File: src/rtl/offset_tracker_pkg.sv
// Shared types and helpers for the multi-channel ADC bias tracker.
// Per-channel state, the default geometry and the saturating offset subtract.
package offset_tracker_pkg;

  typedef enum logic [1:0] {
    ST_CAL   = 2'd0,
    ST_HOLD  = 2'd1,
    ST_TRACK = 2'd2
  } cal_state_t;

  localparam int DEF_WIDTH      = 10;
  localparam int DEF_CHANNELS   = 2;
  localparam int DEF_LOG2_N     = 12;
  localparam int DEF_TRIM_W     = 5;
  localparam int DEF_TRIM_SHIFT = 0;

  // Operands are carried at 32 bits so any WIDTH/trim geometry compares without wrap;
  // the caller keeps the low WIDTH bits, which always hold the result since it never exceeds avg.
  function automatic logic [31:0] sat_sub(input logic [31:0] avg,
                                          input logic [31:0] trim_shifted);
    return (avg > trim_shifted) ? (avg - trim_shifted) : 32'd0;
  endfunction

endpackage

File: src/rtl/offset_tracker_if.sv
// Sample-side and result-side signals of the offset tracker.
// The ADC/control side drives through master; the tracker consumes through slave.
interface offset_tracker_if #(
  parameter int WIDTH    = 10,
  parameter int CHANNELS = 2,
  parameter int TRIM_W   = 5
) ();
  localparam int CH_W = (CHANNELS > 1) ? $clog2(CHANNELS) : 1;

  logic                      sampleValid;
  logic [CH_W-1:0]           sampleChan;
  logic [WIDTH-1:0]          sampleVoltage;
  logic [TRIM_W-1:0]         trim;
  logic                      trackMode;
  logic [CHANNELS-1:0]       recal;
  logic [CHANNELS*WIDTH-1:0] offset;
  logic [CHANNELS-1:0]       offsetValid;
  logic                      busy;

  modport master (
    output sampleValid, sampleChan, sampleVoltage, trim, trackMode, recal,
    input  offset, offsetValid, busy
  );

  modport slave (
    input  sampleValid, sampleChan, sampleVoltage, trim, trackMode, recal,
    output offset, offsetValid, busy
  );
endinterface

File: src/rtl/offset_channel.sv
// One channel of the bias tracker: calibration average, hold, and leaky-integrator tracking.
// offset_o follows the accumulator one cycle after each accepted update.
module offset_channel
  import offset_tracker_pkg::*;
#(
  parameter int WIDTH  = DEF_WIDTH,
  parameter int LOG2_N = DEF_LOG2_N
) (
  input  logic              clk,
  input  logic              reset,
  input  logic              hit_i,
  input  logic [WIDTH-1:0]  sample_i,
  input  logic              recal_i,
  input  logic              track_mode_i,
  input  logic [31:0]       trim_shifted_i,
  output logic [WIDTH-1:0]  offset_o,
  output logic              valid_o,
  output logic              cal_o
);
  localparam int ACC_W = WIDTH + LOG2_N;
  localparam int CNT_W = LOG2_N + 1;
  localparam logic [CNT_W-1:0] CNT_LAST = CNT_W'((1 << LOG2_N) - 1);

  cal_state_t       state_q, state_d;
  logic [ACC_W-1:0] acc_q, acc_d;
  logic [CNT_W-1:0] cnt_q, cnt_d;
  logic [WIDTH-1:0] offset_q, offset_d;
  logic             valid_q, valid_d;
  logic             upd_q, upd_d;

  logic [WIDTH-1:0] avg;
  logic [ACC_W-1:0] acc_leak;

  assign avg = acc_q[ACC_W-1:LOG2_N];
  // Never overflows: at full scale acc - (acc >> N) leaves exactly 2^WIDTH of headroom.
  assign acc_leak = acc_q - (acc_q >> LOG2_N) + ACC_W'(sample_i);

  always_ff @(posedge clk) begin
    if (reset) begin
      state_q  <= ST_CAL;
      acc_q    <= '0;
      cnt_q    <= '0;
      offset_q <= '0;
      valid_q  <= 1'b0;
      upd_q    <= 1'b0;
    end else begin
      state_q  <= state_d;
      acc_q    <= acc_d;
      cnt_q    <= cnt_d;
      offset_q <= offset_d;
      valid_q  <= valid_d;
      upd_q    <= upd_d;
    end
  end

  always_comb begin
    state_d  = state_q;
    acc_d    = acc_q;
    cnt_d    = cnt_q;
    offset_d = offset_q;
    valid_d  = valid_q;
    upd_d    = 1'b0;

    // The output register trails the accumulator by one edge and is frozen in CAL.
    if (upd_q && (state_q != ST_CAL)) begin
      offset_d = WIDTH'(sat_sub(32'(avg), trim_shifted_i));
    end

    if (recal_i) begin
      state_d = ST_CAL;
      acc_d   = '0;
      cnt_d   = '0;
      valid_d = 1'b0;
    end else begin
      unique case (state_q)
        ST_CAL: begin
          if (hit_i) begin
            acc_d = acc_q + ACC_W'(sample_i);
            cnt_d = cnt_q + CNT_W'(1);
            if (cnt_q == CNT_LAST) begin
              state_d = track_mode_i ? ST_TRACK : ST_HOLD;
              valid_d = 1'b1;
              upd_d   = 1'b1;
            end
          end
        end
        ST_HOLD: begin
          if (track_mode_i) begin
            state_d = ST_TRACK;
          end
        end
        ST_TRACK: begin
          if (!track_mode_i) begin
            state_d = ST_HOLD;
          end else if (hit_i) begin
            acc_d = acc_leak;
            upd_d = 1'b1;
          end
        end
        default: begin
          state_d = ST_CAL;
          acc_d   = '0;
          cnt_d   = '0;
          valid_d = 1'b0;
        end
      endcase
    end
  end

  assign offset_o = offset_q;
  assign valid_o  = valid_q;
  assign cal_o    = (state_q == ST_CAL);

endmodule

File: src/rtl/offset_tracker.sv
// Multi-channel ADC bias tracker: routes tagged samples to per-channel calibrators.
// The trim value is captured only while reset is held.
module offset_tracker
  import offset_tracker_pkg::*;
#(
  parameter int WIDTH      = DEF_WIDTH,
  parameter int CHANNELS   = DEF_CHANNELS,
  parameter int LOG2_N     = DEF_LOG2_N,
  parameter int TRIM_W     = DEF_TRIM_W,
  parameter int TRIM_SHIFT = DEF_TRIM_SHIFT
) (
  input  logic             clk,
  input  logic             reset,
  offset_tracker_if.slave  bus
);
  logic [TRIM_W-1:0]   trim_q, trim_d;
  logic [31:0]         trim_shifted;
  logic [CHANNELS-1:0] hit;
  logic [CHANNELS-1:0] valid_w;
  logic [CHANNELS-1:0] cal_w;
  logic [WIDTH-1:0]    offset_w [CHANNELS];

  assign trim_d = reset ? bus.trim : trim_q;

  always_ff @(posedge clk) begin
    trim_q <= trim_d;
  end

  assign trim_shifted = 32'(trim_q) << TRIM_SHIFT;

  generate
    for (genvar gi = 0; gi < CHANNELS; gi++) begin : g_ch
      // Tags >= CHANNELS match no instance and are therefore dropped.
      assign hit[gi] = bus.sampleValid && (32'(bus.sampleChan) == gi);

      offset_channel #(
        .WIDTH  (WIDTH),
        .LOG2_N (LOG2_N)
      ) u_ch (
        .clk            (clk),
        .reset          (reset),
        .hit_i          (hit[gi]),
        .sample_i       (bus.sampleVoltage),
        .recal_i        (bus.recal[gi]),
        .track_mode_i   (bus.trackMode),
        .trim_shifted_i (trim_shifted),
        .offset_o       (offset_w[gi]),
        .valid_o        (valid_w[gi]),
        .cal_o          (cal_w[gi])
      );

      assign bus.offset[gi*WIDTH +: WIDTH] = offset_w[gi];
    end
  endgenerate

  assign bus.offsetValid = valid_w;
  assign bus.busy        = |cal_w;

endmodule

File: src/flat_wrapper.sv
// flat-port wrapper written by rule: the top's interface ports become plain ports
module offset_tracker_flat import offset_tracker_pkg::*;
#(
  parameter int WIDTH      = DEF_WIDTH,
  parameter int CHANNELS   = DEF_CHANNELS,
  parameter int LOG2_N     = DEF_LOG2_N,
  parameter int TRIM_W     = DEF_TRIM_W,
  parameter int TRIM_SHIFT = DEF_TRIM_SHIFT
)
  (clk, reset, bus_sampleValid, bus_sampleChan, bus_sampleVoltage, bus_trim, bus_trackMode, bus_recal, bus_offset, bus_offsetValid, bus_busy);
  offset_tracker_if #(.WIDTH(WIDTH), .CHANNELS(CHANNELS), .TRIM_W(TRIM_W)) bus_i ();
  input  logic clk;
  input  logic reset;
  input wire logic [$bits(bus_i.sampleValid)-1:0] bus_sampleValid;
  input wire logic [$bits(bus_i.sampleChan)-1:0] bus_sampleChan;
  input wire logic [$bits(bus_i.sampleVoltage)-1:0] bus_sampleVoltage;
  input wire logic [$bits(bus_i.trim)-1:0] bus_trim;
  input wire logic [$bits(bus_i.trackMode)-1:0] bus_trackMode;
  input wire logic [$bits(bus_i.recal)-1:0] bus_recal;
  output wire logic [$bits(bus_i.offset)-1:0] bus_offset;
  output wire logic [$bits(bus_i.offsetValid)-1:0] bus_offsetValid;
  output wire logic [$bits(bus_i.busy)-1:0] bus_busy;
  assign bus_i.sampleValid = bus_sampleValid;
  assign bus_i.sampleChan = bus_sampleChan;
  assign bus_i.sampleVoltage = bus_sampleVoltage;
  assign bus_i.trim = bus_trim;
  assign bus_i.trackMode = bus_trackMode;
  assign bus_i.recal = bus_recal;
  assign bus_offset = bus_i.offset;
  assign bus_offsetValid = bus_i.offsetValid;
  assign bus_busy = bus_i.busy;
  offset_tracker #(.WIDTH(WIDTH), .CHANNELS(CHANNELS), .LOG2_N(LOG2_N), .TRIM_W(TRIM_W), .TRIM_SHIFT(TRIM_SHIFT)) u_core (.clk(clk), .reset(reset), .bus(bus_i));
endmodule
File: config.mk
export PLATFORM = asap7
export DESIGN_NAME = offset_tracker_flat
export DESIGN_NICKNAME = d
export VERILOG_FILES = /design/src/rtl/offset_tracker_pkg.sv /design/src/rtl/offset_tracker_if.sv /design/src/rtl/offset_channel.sv /design/src/rtl/offset_tracker.sv /design/src/flat_wrapper.sv
export SDC_FILE = /design/constraint.sdc
export NUM_CORES = 1
export LEC_CHECK = 0
export ABC_CLOCK_PERIOD_IN_PS = 900
export BUFFER_PORTS_ARGS = -buffer_cell BUFx4_ASAP7_75t_R
export CORE_ASPECT_RATIO = 1.4
export CORE_UTILIZATION = 45
export CORNER = WC
export DETAILED_ROUTE_END_ITERATION = 7
export SLEW_MARGIN = 20
export SYNTH_ARGS = -nofsm -noshare
export SYNTH_HDL_FRONTEND = slang
export SYNTH_SLANG_ARGS = --single-unit
export TNS_END_PERCENT = 30
File: constraint.sdc
# times in ps, capacitances in fF
create_clock -name clk -period 900 [get_ports clk]
set_input_delay 180 -clock clk [delete_from_list [all_inputs] [get_ports clk]]
set_output_delay 180 -clock clk [all_outputs]
set_load 1 [all_outputs]
==> results.md, run 1 <==
- Post-DP HPWL: between 2000 and 2500 um
- Layout cell share with drive strength beyond 1: a little over two fifths
- Slew of the pin with the lowest slew margin: 249 ps
- Reg clk slew, reported paths: around 51 ps
- Detailed Route WL: around 3200 um
- WL/cell: between 2 and 2.5 um
- CORE AREA: roughly 320 um2
- Cell with the most instances after synthesis: INVx1
- Largest net degree at the start of global routing: 25
- Die H: approximately 23 um
- Slew Limit Fails: 0
- Final min period: 827 ps
- Final worst path period share: 91.9%
- CTS max path bufs: 2
- VDD IR max: a little under 0.9 mV
- Cts-stage hold buffer count: 0
- Area Overhead vs Synth: 4.65%
- Hold slack: 97.1 ps
- DRT iter0 DRCs: around 210
- Distinct cells, synth: 45
- Syn nets: 1242
- Gr usage total: approximately a tenth
- Clock share of power: between 20% and 30%
- First-pass GRT wire length: between 4000 and 5000 um
- Post-synth top cells: 114 x INVx1, 103 x DFFHQNx1, 90 x BUFx2
- RSZ-0062 raised after global routing: false
- Crit-path max FO: 6
- Crit start category: flip-flop
- Routability cong.: 0.572
- Yosys reg bits: 103
- ANT cells: 0
- CTS resizes: 0
- Leak Pwr: 1930 nW
- Latest clock arrival within the worst-skew pair: between 100 and 150 ps
- Ys async rst share: 0%
- Io pins: between 40 and 50
- Remaining antenna violation count after routing: 0
- YS warnings: 1
- NetSw: a little over 0.00009 W
- R2r startpoint: u_core.g_ch[1].u_ch.acc_q[18]
- Post-Synthesis Cells: about 1200
- Die width: 17.1 um
- Hold_sp: u_core.g_ch[1].u_ch.cnt_q[12]
- Synth area leaders: DFFHQNx1 21%, XNOR2x2 7.9%, XOR2x2 6.2%
- Vias in the first global route: 9581
- Comb power frac: a little over a third
- Sequential power share: approximately two fifths
- Critical path type: reg2reg
- Outcome: complete, no violations
- Critical Path Slowest Stage Cell: FAx1
- Final setup vio count: 0
- Sw Share: 31.7%
- Min-Delay Path Class: reg2reg
- Avg Inst Size Synth: around 0.12 um2
- Worst setup path startpoint: u_core.g_ch[1].u_ch.acc_q[18]
- Layout Nets: 1241
- TritonRoute pass-1 iters: 6
- Max Cap Violations: 0
- Post-route DRC violation count: 0
- Ys flop type: DFFHQNx1
- Final hold viol count: 0
- Internal: between 0.00015 and 0.0002 W
- Req. time, crit path: 1009 ps
- Sequential share of the synthesized area: approximately a fifth
- Row count: 78
- Fmax: between 1 and 1.5 GHz
- Placed cell areas: roughly 150 um2
- Total chip power: between 0.0002 and 0.0003 W
- TritonCTS Buffers: 9
- H-tree Lvls: 3
- Top cell type's share of synthesized area: between 20% and 30%
- Critical-path cell list: INVx1 > FAx1 > BUFx2 > BUFx2 > AO21x1 > AOI221x1 > OAI21x1 > BUFx2 > AO21x1 > OR2x2 > AO21x1 > NAND2x1 > XNOR2x2 > AO221x1 > OA211x2
- Worst Skew: around 8 ps
- Grt total ovfl: 0
- WL M3: 1740 um
- Clk sinks: roughly 100
- Crit path largest cell delay: between 150 and 200 ps
- Final std cell area, no fill: 151 um2
- CTS Root Buffer Type: BUFx4
- Vias per inst: about 7.7
- M4 routed WL: about 160 um
- Max Used Layer: M5
- Critical Path AT: 936 ps
- Post-CTS setup buffers: 0
- Die area: ~400 um2
- Final Worst Setup Slack: around 73 ps
- M2 Wirelength: 1150 um
- Worst slew margin: 22.2%
- Via count: 10399
- Initial Util: around 46%
- PwrDens: 1890 mW/mm2
- Syn Std Cell Area: between 100 and 150 um2
- Cell type with the largest total area after synthesis: DFFHQNx1
- DP Worst Slack: -7.99 ps
- Worst Setup End Kind: flip-flop
- CTS tree: built
- Port buffer count: 44
[final timing paths]
| kind | to | slack, ps | cells past startpoint |
|---|---|---|---|
| max | u_core.g_ch[1].u_ch.acc_q[16] | 73 | 15 |
| min | u_core.g_ch[1].u_ch.cnt_q[12] | 97 | 2 |
| min reg2reg | u_core.g_ch[1].u_ch.cnt_q[12] | 97 | 2 |
| max reg2reg | u_core.g_ch[1].u_ch.acc_q[16] | 73 | 15 |
[area by class of cell]
cell class | instances | area [um2]
Clock inverter | 5 | 0.714
Sequential cell | 103 | 30.0
Inverter | 123 | 5.63
Timing Repair Buffer | 89 | 7.77
Tap cell | 156 | 4.55
Clock buffer | 11 | 1.56
Fill cell | 1731 | 166
Multi-Input combinational cell | 866 | 101
[flip-flops by register name, indices dropped and copies added, names as in the netlist]
name,count
u_core.g_ch.u_ch.acc_q,44
u_core.g_ch.u_ch.cnt_q,26
u_core.g_ch.u_ch.offset_o,20
u_core.g_ch.u_ch.state_q,4
u_core.g_ch.u_ch.upd_q,2
u_core.g_ch.u_ch.valid_o,2
u_core.trim_q,5
[kinds of logic after synthesis]
logic type | count (synthesis) | synth area share (%)
simple gates | 373 | 23.4
compound gates | 292 | 24.1
buf+inv | 224 | 9.35
xor+xnor | 134 | 14.9
flops | 103 | 20.8
fa+ha+maj | 67 | 7.45
[metrics by stage]
step	util (%)	TNS [ps]	instances
5_1_grt	47.6	0	1353
6_report	47.6	0	1353
4_1_cts	47.6	0	1351
3_5_place_dp	46.9	-8.27	1335
2_1_floorplan	-	0	1193
3_3_place_gp	46.9	-0.319	1335
[worst max-delay path: cells and delay by family (launching register included)]
kind | cells | cell delay [ps]
AOI/OAI and AO/OA | 7 | 277
xor gates and xnor gates | 1 | 54
adders and majority gates | 1 | 159
buffers and inverters | 4 | 184
and+or+nand+nor | 2 | 66
DFF | 1 | 89
[layout by cell type (no fill, tap or decap), types with 50 or more instances in the layout]
cell type  instances
NOR2x1            50
BUFx4             53
NAND2x1           66
XOR2x2            56
AO21x1            64
AND3x1            66
XNOR2x2           71
INVx1            114
DFFHQNx1         103
AND2x2            79
[layer usage]
metal | global-route usage [%] | up-vias
M1 | - | 4006
M2 | 19.6 | 5887
M3 | 22.2 | 421
M4 | 1.35 | 85
M5 | 3.12 | 0
M6 | 0 | 0
M7 | 0 | -
[power groups by stage]
stage / sequential (W) / clock [W] / combinational [W]
floorplan: 0.000115 / 0 / 0.0000921
global placement: 0.000115 / 0 / 0.000103
detailed placement: 0.000115 / 0 / 0.000103
CTS: 0.000111 / 0.0000722 / 0.000103
global route: 0.000111 / 0.0000755 / 0.000108
finish: 0.000111 / 0.0000712 / 0.000104
Note: power is estimated with default switching activity, not from simulation.
==> inputs of run 2 (changes only) <==
Settings changed: CORE_ASPECT_RATIO 1.4 to 1.25.
==> run 2 against run 1 <==
  * Design area about the same
  * Non-clock buffer count down 3
  * First-iteration DRC count up 25%
  * Combinational power about the same
  * Flip-flop and latch count unchanged
  * Critical path depth unchanged
==> results.md, run 2 (synthesized netlist as in run 1, its figures left out) <==
- Cts-stage hold buffer count: 0
- DRT iter0 DRCs: 260
- Req. time, crit path: 1002 ps
- Final setup vio count: 0
- Latest clock arrival within the worst-skew pair: ~100 ps
- Final hold viol count: 0
- Worst Skew: 7.67 ps
- First-pass GRT wire length: ~5000 um
- CTS Root Buffer Type: BUFx4
- Post-Place Cells: between 1000 and 1500
- Die area: just under 400 um2
- Worst Setup End Kind: flip-flop
- Vias in the first global route: 9502
- TritonRoute pass-1 iters: 4
- Hold path cells: 2
- Most common cell after layout, fill and taps aside: INVx1
- Capture point of the worst reg-to-reg path: u_core.g_ch[1].u_ch.acc_q[16]
- Hold_sp: u_core.g_ch[1].u_ch.cnt_q[12]
- H-tree Lvls: 3
- Outcome: complete, no violations
- Setup TNS: 0 ps
- Non-filler cells, final: roughly 1300
- Crit path largest cell delay: around 130 ps
- Worst hold path endpoint: u_core.g_ch[1].u_ch.cnt_q[12]
- ANT cells: 0
- Biggest register: u_core.g_ch.u_ch.acc_q
- PwrDens: approximately 2000 mW/mm2
- Port buffer count: 44
- Via count: 10319
- Die H: 22.0 um
- Layout cell share with drive strength beyond 1: a little over two fifths
- Vias per inst: 7.70
- Final worst path period share: about 92%
- Gr usage total: under 10%
- Min-Delay Path Class: reg2reg
- CTS tree: built
- Critical Path AT: between 900 and 1000 ps
- Final min period: about 830 ps
- Post-DP HPWL: roughly 2400 um
- Most frequent cells in the layout: 114 x INVx1, 103 x DFFHQNx1, 79 x AND2x2
- Layout Nets: approximately 1200
- Die width: roughly 18 um
- Io pins: 45
- Area Overhead vs Synth: 4.69%
- Critical-path cell list: INVx1 > FAx1 > INVx1 > FAx1 > MAJx2 > MAJx2 > OAI21x1 > BUFx3 > AO21x1 > OR2x2 > AO21x1 > NAND2x1 > XNOR2x2 > AO221x1 > OA211x2
- Post-route DRC violation count: 0
- Grt total ovfl: 0
- Critical path type: reg2reg
- CORE AREA: between 300 and 400 um2
- VDD IR max: approximately 1.4 mV
- Fmax: 1.21 GHz
- Worst slew margin: 25.4%
- Slew Limit Fails: 0
- WL/cell: ~2.3 um
- Leak Pwr: between 1500 and 2000 nW
- Initial Util: 45.8%
- Row count: 73
- Register-to-Register Path Depth: 15
- Routability cong.: 0.579
- RSZ-0062 raised after global routing: false
- Slew of the pin with the lowest slew margin: 239 ps
- Reg clk slew, reported paths: 50 ps
- TritonCTS Buffers: 9
- Crit start category: flip-flop
- Remaining antenna violation count after routing: 0
- Detailed Route WL: between 3000 and 4000 um
- Max Cap Violations: 0
- Flip-flop count of the largest register after layout: 44
- R2R Setup Slk: 72 ps
- Clk sinks: 103
- CTS resizes: 0
- Largest net degree at the start of global routing: 25
- Post-CTS setup buffers: 0
- Crit-path max FO: 4
- R2r startpoint: u_core.g_ch[1].u_ch.acc_q[1]
- CTS max path bufs: 2
- Critical Path Slowest Stage Cell: FAx1
==> run 2: worst max path at each step <==
stage / slack, ps / to / start / depth (start not counted)
after floorplan: 40 / u_core.g_ch[0].u_ch.acc_q[16] / bus_sampleVoltage[6] / 13
after global placement: -2 / u_core.g_ch[1].u_ch.acc_q[16] / bus_sampleVoltage[6] / 13
after detailed placement: -10 / u_core.g_ch[1].u_ch.acc_q[16] / bus_sampleVoltage[6] / 13
after CTS: 67 / u_core.g_ch[1].u_ch.acc_q[16] / u_core.g_ch[1].u_ch.acc_q[18] / 12
after global routing: 25 / u_core.g_ch[1].u_ch.acc_q[16] / u_core.g_ch[1].u_ch.acc_q[18] / 13
final: 72 / u_core.g_ch[1].u_ch.acc_q[16] / u_core.g_ch[1].u_ch.acc_q[1] / 15
==> run 2: per-stage QoR <==
step | util (%) | cell area, um2 | hold WS [ps] | setup WS [ps] | total power, W
final | 48.0 | 151 | 95.9 | 71.8 | 0.000296
after global routing | 48.0 | 151 | 102 | 24.8 | 0.000305
after CTS | 48.0 | 151 | 96.5 | 67.3 | 0.000297
after detailed placement | 47.1 | 148 | 96.4 | -10.3 | 0.000219
after global placement | 47.1 | 148 | 95.8 | -2.06 | 0.000219
after floorplan | - | 144 | 93.6 | 40.3 | 0.000207
==> run 2: final cells by class <==
class / instances / area [um2]
clock buffer: 14 / 2.32
sequential: 103 / 30.0
clock inverter: 2 / 0.437
multi-input combinational: 866 / 101
tap: 146 / 4.26
fill: 1711 / 164
inverter: 123 / 5.63
timing repair buffer: 86 / 7.64
==> run 2: per-layer routing <==
layer / vias to the layer above / routed length (um) / global-route usage (%)
M7: - / 0 / 0
M6: 0 / 0 / 0
M5: 0 / 106 / 2.96
M4: 76 / 185 / 1.76
M3: 443 / 1670 / 21.0
M2: 5798 / 1180 / 20.9
M1: 4002 / - / -
==> run 2: power breakdown <==
group	switching [W]	internal (W)	leakage (nW)
sequential	0.00000258	0.000108	264
combinational	0.0000468	0.0000553	1630
clock	0.0000396	0.0000418	49.0
total	0.0000890	0.000205	1940
==> run 2: critical path: cells and delay by family, from the launching register on <==
family	cells	cell delay, ps
adder cells (fa/ha/maj)	4	279
AO/OA/AOI/OAI	5	200
buffers and inverters	3	132
flip-flops	1	93
AND/OR/NAND/NOR	2	66
XOR/XNOR	1	54
==> inputs of run 3 (changes only) <==
Settings changed: RECOVER_POWER from default to 100, SYNTH_HIERARCHICAL from default to 1, SYNTH_MINIMUM_KEEP_SIZE from default to 0.
==> run 3 against run 2 <==
  * Utilization grew 0.51 points
  * Clock skew grew 2.0 ps
  * Via count up 9.5%
  * Cell count rose by 13%
  * Synthesized cell count up 6.1%
  * Worst setup slack improved by 38 ps
  * Hold slack lost 19 ps
  * Critical path depth decreased by 4
  * Die area grew 6.1%
  * Maximum frequency is 4.9% higher
  * Largest cell class unchanged
  * Highest routed layer unchanged
==> results.md, run 3 <==
- Outcome: complete, no violations
- Fmax: between 1 and 1.5 GHz
- Area Overhead vs Synth: 6.64%
- Cts-stage hold buffer count: 0
- PwrDens: 1770 mW/mm2
- Via count: between 10000 and 15000
- Ys async rst share: 0%
- Post-synth top cells: 137 x INVx1, 103 x DFFHQNx1, 80 x BUFx2
- Critical Path AT: ~900 ps
- Post-DP HPWL: around 2600 um
- Port buffer count: 44
- Vias per inst: approximately 7.5
- Remaining antenna violation count after routing: 0
- WL M3: between 1500 and 2000 um
- Leak Pwr: between 2000 and 2500 nW
- Sequential share of the synthesized area: about 19%
- Comb power frac: a little under two fifths
- DRT iter0 DRCs: around 260
- Placed cell areas: approximately 160 um2
- Slew of the pin with the lowest slew margin: just over 200 ps
- Sequential power share: between 30% and 40%
- CTS resizes: 0
- H-tree Lvls: 3
- Post-Synthesis Cells: 1266
- Post-Place Cells: about 1500
- Io pins: 45
- Layout Nets: 1400
- Most frequent cells in the layout: 138 x INVx1, 103 x DFFHQNx1, 80 x TIELOx1
- Final std cell area, no fill: approximately 160 um2
- Die H: between 20 and 25 um
- Final worst path period share: 87.8%
- Routability cong.: about 0.57
- Worst Skew: between 9 and 10 ps
- Slew Limit Fails: 0
- M2 Wirelength: roughly 1200 um
- Req. time, crit path: a little over 1000 ps
- Post-route DRC violation count: 0
- Final min period: 790 ps
- Worst Setup End Kind: flip-flop
- Row count: 76
- NetSw: 0.0000937 W
- Worst slew margin: approximately 37%
- CORE AREA: approximately 340 um2
- Latest clock arrival within the worst-skew pair: approximately 110 ps
- Grt total ovfl: 0
- TritonRoute pass-1 iters: 4
- Most common cell after layout, fill and taps aside: INVx1
- Gr usage total: under 10%
- Avg Inst Size Synth: about 0.12 um2
- Clock share of power: roughly a quarter
- Flip-flop count of the largest register after layout: 44
- Crit-path max FO: 7
- Syn Std Cell Area: 154 um2
- Distinct cells, synth: 47
- Clk sinks: about 100
- Cell with the most instances after synthesis: INVx1
- Final hold viol count: 0
- Critical path type: reg2reg
- Ys flop type: DFFHQNx1
- Vias in the first global route: about 10000
- Non-filler cells, final: between 1500 and 2000
- VDD IR max: 1.24 mV
- Number of fillers in the final layout: approximately 1800
- Yosys reg bits: about 100
- Synth area leaders: DFFHQNx1 19%, XNOR2x2 7.9%, XOR2x2 7.3%
- WL/cell: 2.25 um
- Largest net degree at the start of global routing: 25
- Detailed Route WL: approximately 3400 um
- Post-CTS setup buffers: 0
- TritonCTS Buffers: 9
- Layout cell share with drive strength beyond 1: between 30% and 40%
- Cell type with the largest total area after synthesis: DFFHQNx1
- Top cell type's share of synthesized area: about 20%
- CTS max path bufs: 2
- CTS Root Buffer Type: BUFx4
- Initial Util: a little under half
- Sw Share: 32.2%
- Max Cap Violations: 0
- Internal: around 0.00019 W
- M4 routed WL: 205 um
- Crit start category: flip-flop
- Die width: approximately 19 um
- First-pass GRT wire length: approximately 5300 um
- RSZ-0062 raised after global routing: false
- ANT cells: 0
- Reg clk slew, reported paths: ~49 ps
- Min-Delay Path Class: reg2reg
- Final setup vio count: 0
- CTS tree: built
- YS warnings: 35
- Setup TNS: 0 ps
- Biggest register: u_core/g_ch.u_ch/acc_q
- Die area: 421 um2
==> run 3: cell count changes in the layout (fill, tap and decap cells not counted), moves of 8 or more <==
cell     previous run  this run
OR3x1              35        45
OA31x2              3        13
TIELOx1             0        80
AND4x1             14        23
OR4x1              12        26
OAI21x1            23        14
AND2x2             79        67
OAI22x1            12        21
NOR2x1             50        42
XOR2x2             56        70
INVx1             114       138
==> run 3: power groups by stage <==
stage / Clock [W] / Sequential, W / Combinational, W
2_1_floorplan: 0 / 0.000115 / 0.0000980
6_report: 0.0000698 / 0.000110 / 0.000111
4_1_cts: 0.0000711 / 0.000110 / 0.000111
5_1_grt: 0.0000742 / 0.000110 / 0.000116
3_5_place_dp: 0 / 0.000115 / 0.000111
3_3_place_gp: 0 / 0.000115 / 0.000111
==> run 3: layout make-up <==
type                       instances  area, um2  area share, %
clock inverter                     4      0.423          0.257
tie                               80       3.50           2.13
timing repair buffer              84       7.38           4.49
inverter                         138       6.04           3.67
multi-input combinational        936        111           67.6
clock buffer                      11       1.56          0.948
tap                              152       4.43           2.69
sequential                       103       30.0           18.3
==> run 3: worst max-delay path, cell delays in order (launching register included) <==
cell      delay, ps
DFFHQNx1        123
INVx1            64
FAx1            138
XNOR2x2          83
OR4x1            55
AO211x2          44
AO21x1           37
OR5x1            71
OA31x2           48
XNOR2x1          31
AO221x1          44
OA211x2          53
==> run 3: kinds of logic (layout without fill, tap and decap cells) <==
group	after synthesis	in the layout	share of synthesized area, %
adders and majority gates	70	70	7.18
DFF	103	103	19.5
xor gates and xnor gates	147	147	15.3
AOI/OAI and AO/OA	319	319	25.5
other	1	80	0.0284
buffers and inverters	226	237	8.42
and+or+nand+nor	400	400	24.1
==> run 3: path summary, 6_finish.rpt <==
path / to / slack (ps) / from / depth (start not counted)
hold / removal: u_core/g_ch[0].u_ch/offset_o[3] / 77 / u_core/g_ch[0].u_ch/offset_o[3] / 1
hold reg to reg: u_core/g_ch[0].u_ch/offset_o[3] / 77 / u_core/g_ch[0].u_ch/offset_o[3] / 1
setup / recovery: u_core/g_ch[0].u_ch/acc_q[18] / 110 / u_core/g_ch[0].u_ch/acc_q[20] / 11
setup reg to reg: u_core/g_ch[0].u_ch/acc_q[18] / 110 / u_core/g_ch[0].u_ch/acc_q[20] / 11
==> run 3: per-layer routing <==
| metal | vias up | part of all wire, % | GRT usage, % |
|---|---|---|---|
| M1 | 4462 | - | - |
| M2 | 6281 | 36 | 20.4 |
| M3 | 502 | 55 | 22.8 |
| M4 | 51 | 6.1 | 1.49 |
| M5 | 0 | 2.6 | 2.30 |
| M6 | 0 | 0 | 0 |
| M7 | - | 0 | 0 |
==> run 3: per-stage QoR <==
stage | total power (W) | utilization (%) | hold WS, ps | setup slack, ps
floorplan | 0.000213 | - | 74.0 | 35.0
global placement | 0.000225 | 48.0 | 77.2 | 30.1
detailed placement | 0.000225 | 48.0 | 77.3 | 20.8
CTS | 0.000292 | 48.5 | 77.7 | 114
global route | 0.000301 | 48.5 | 79.8 | 88.0
finish | 0.000291 | 48.5 | 77.2 | 110
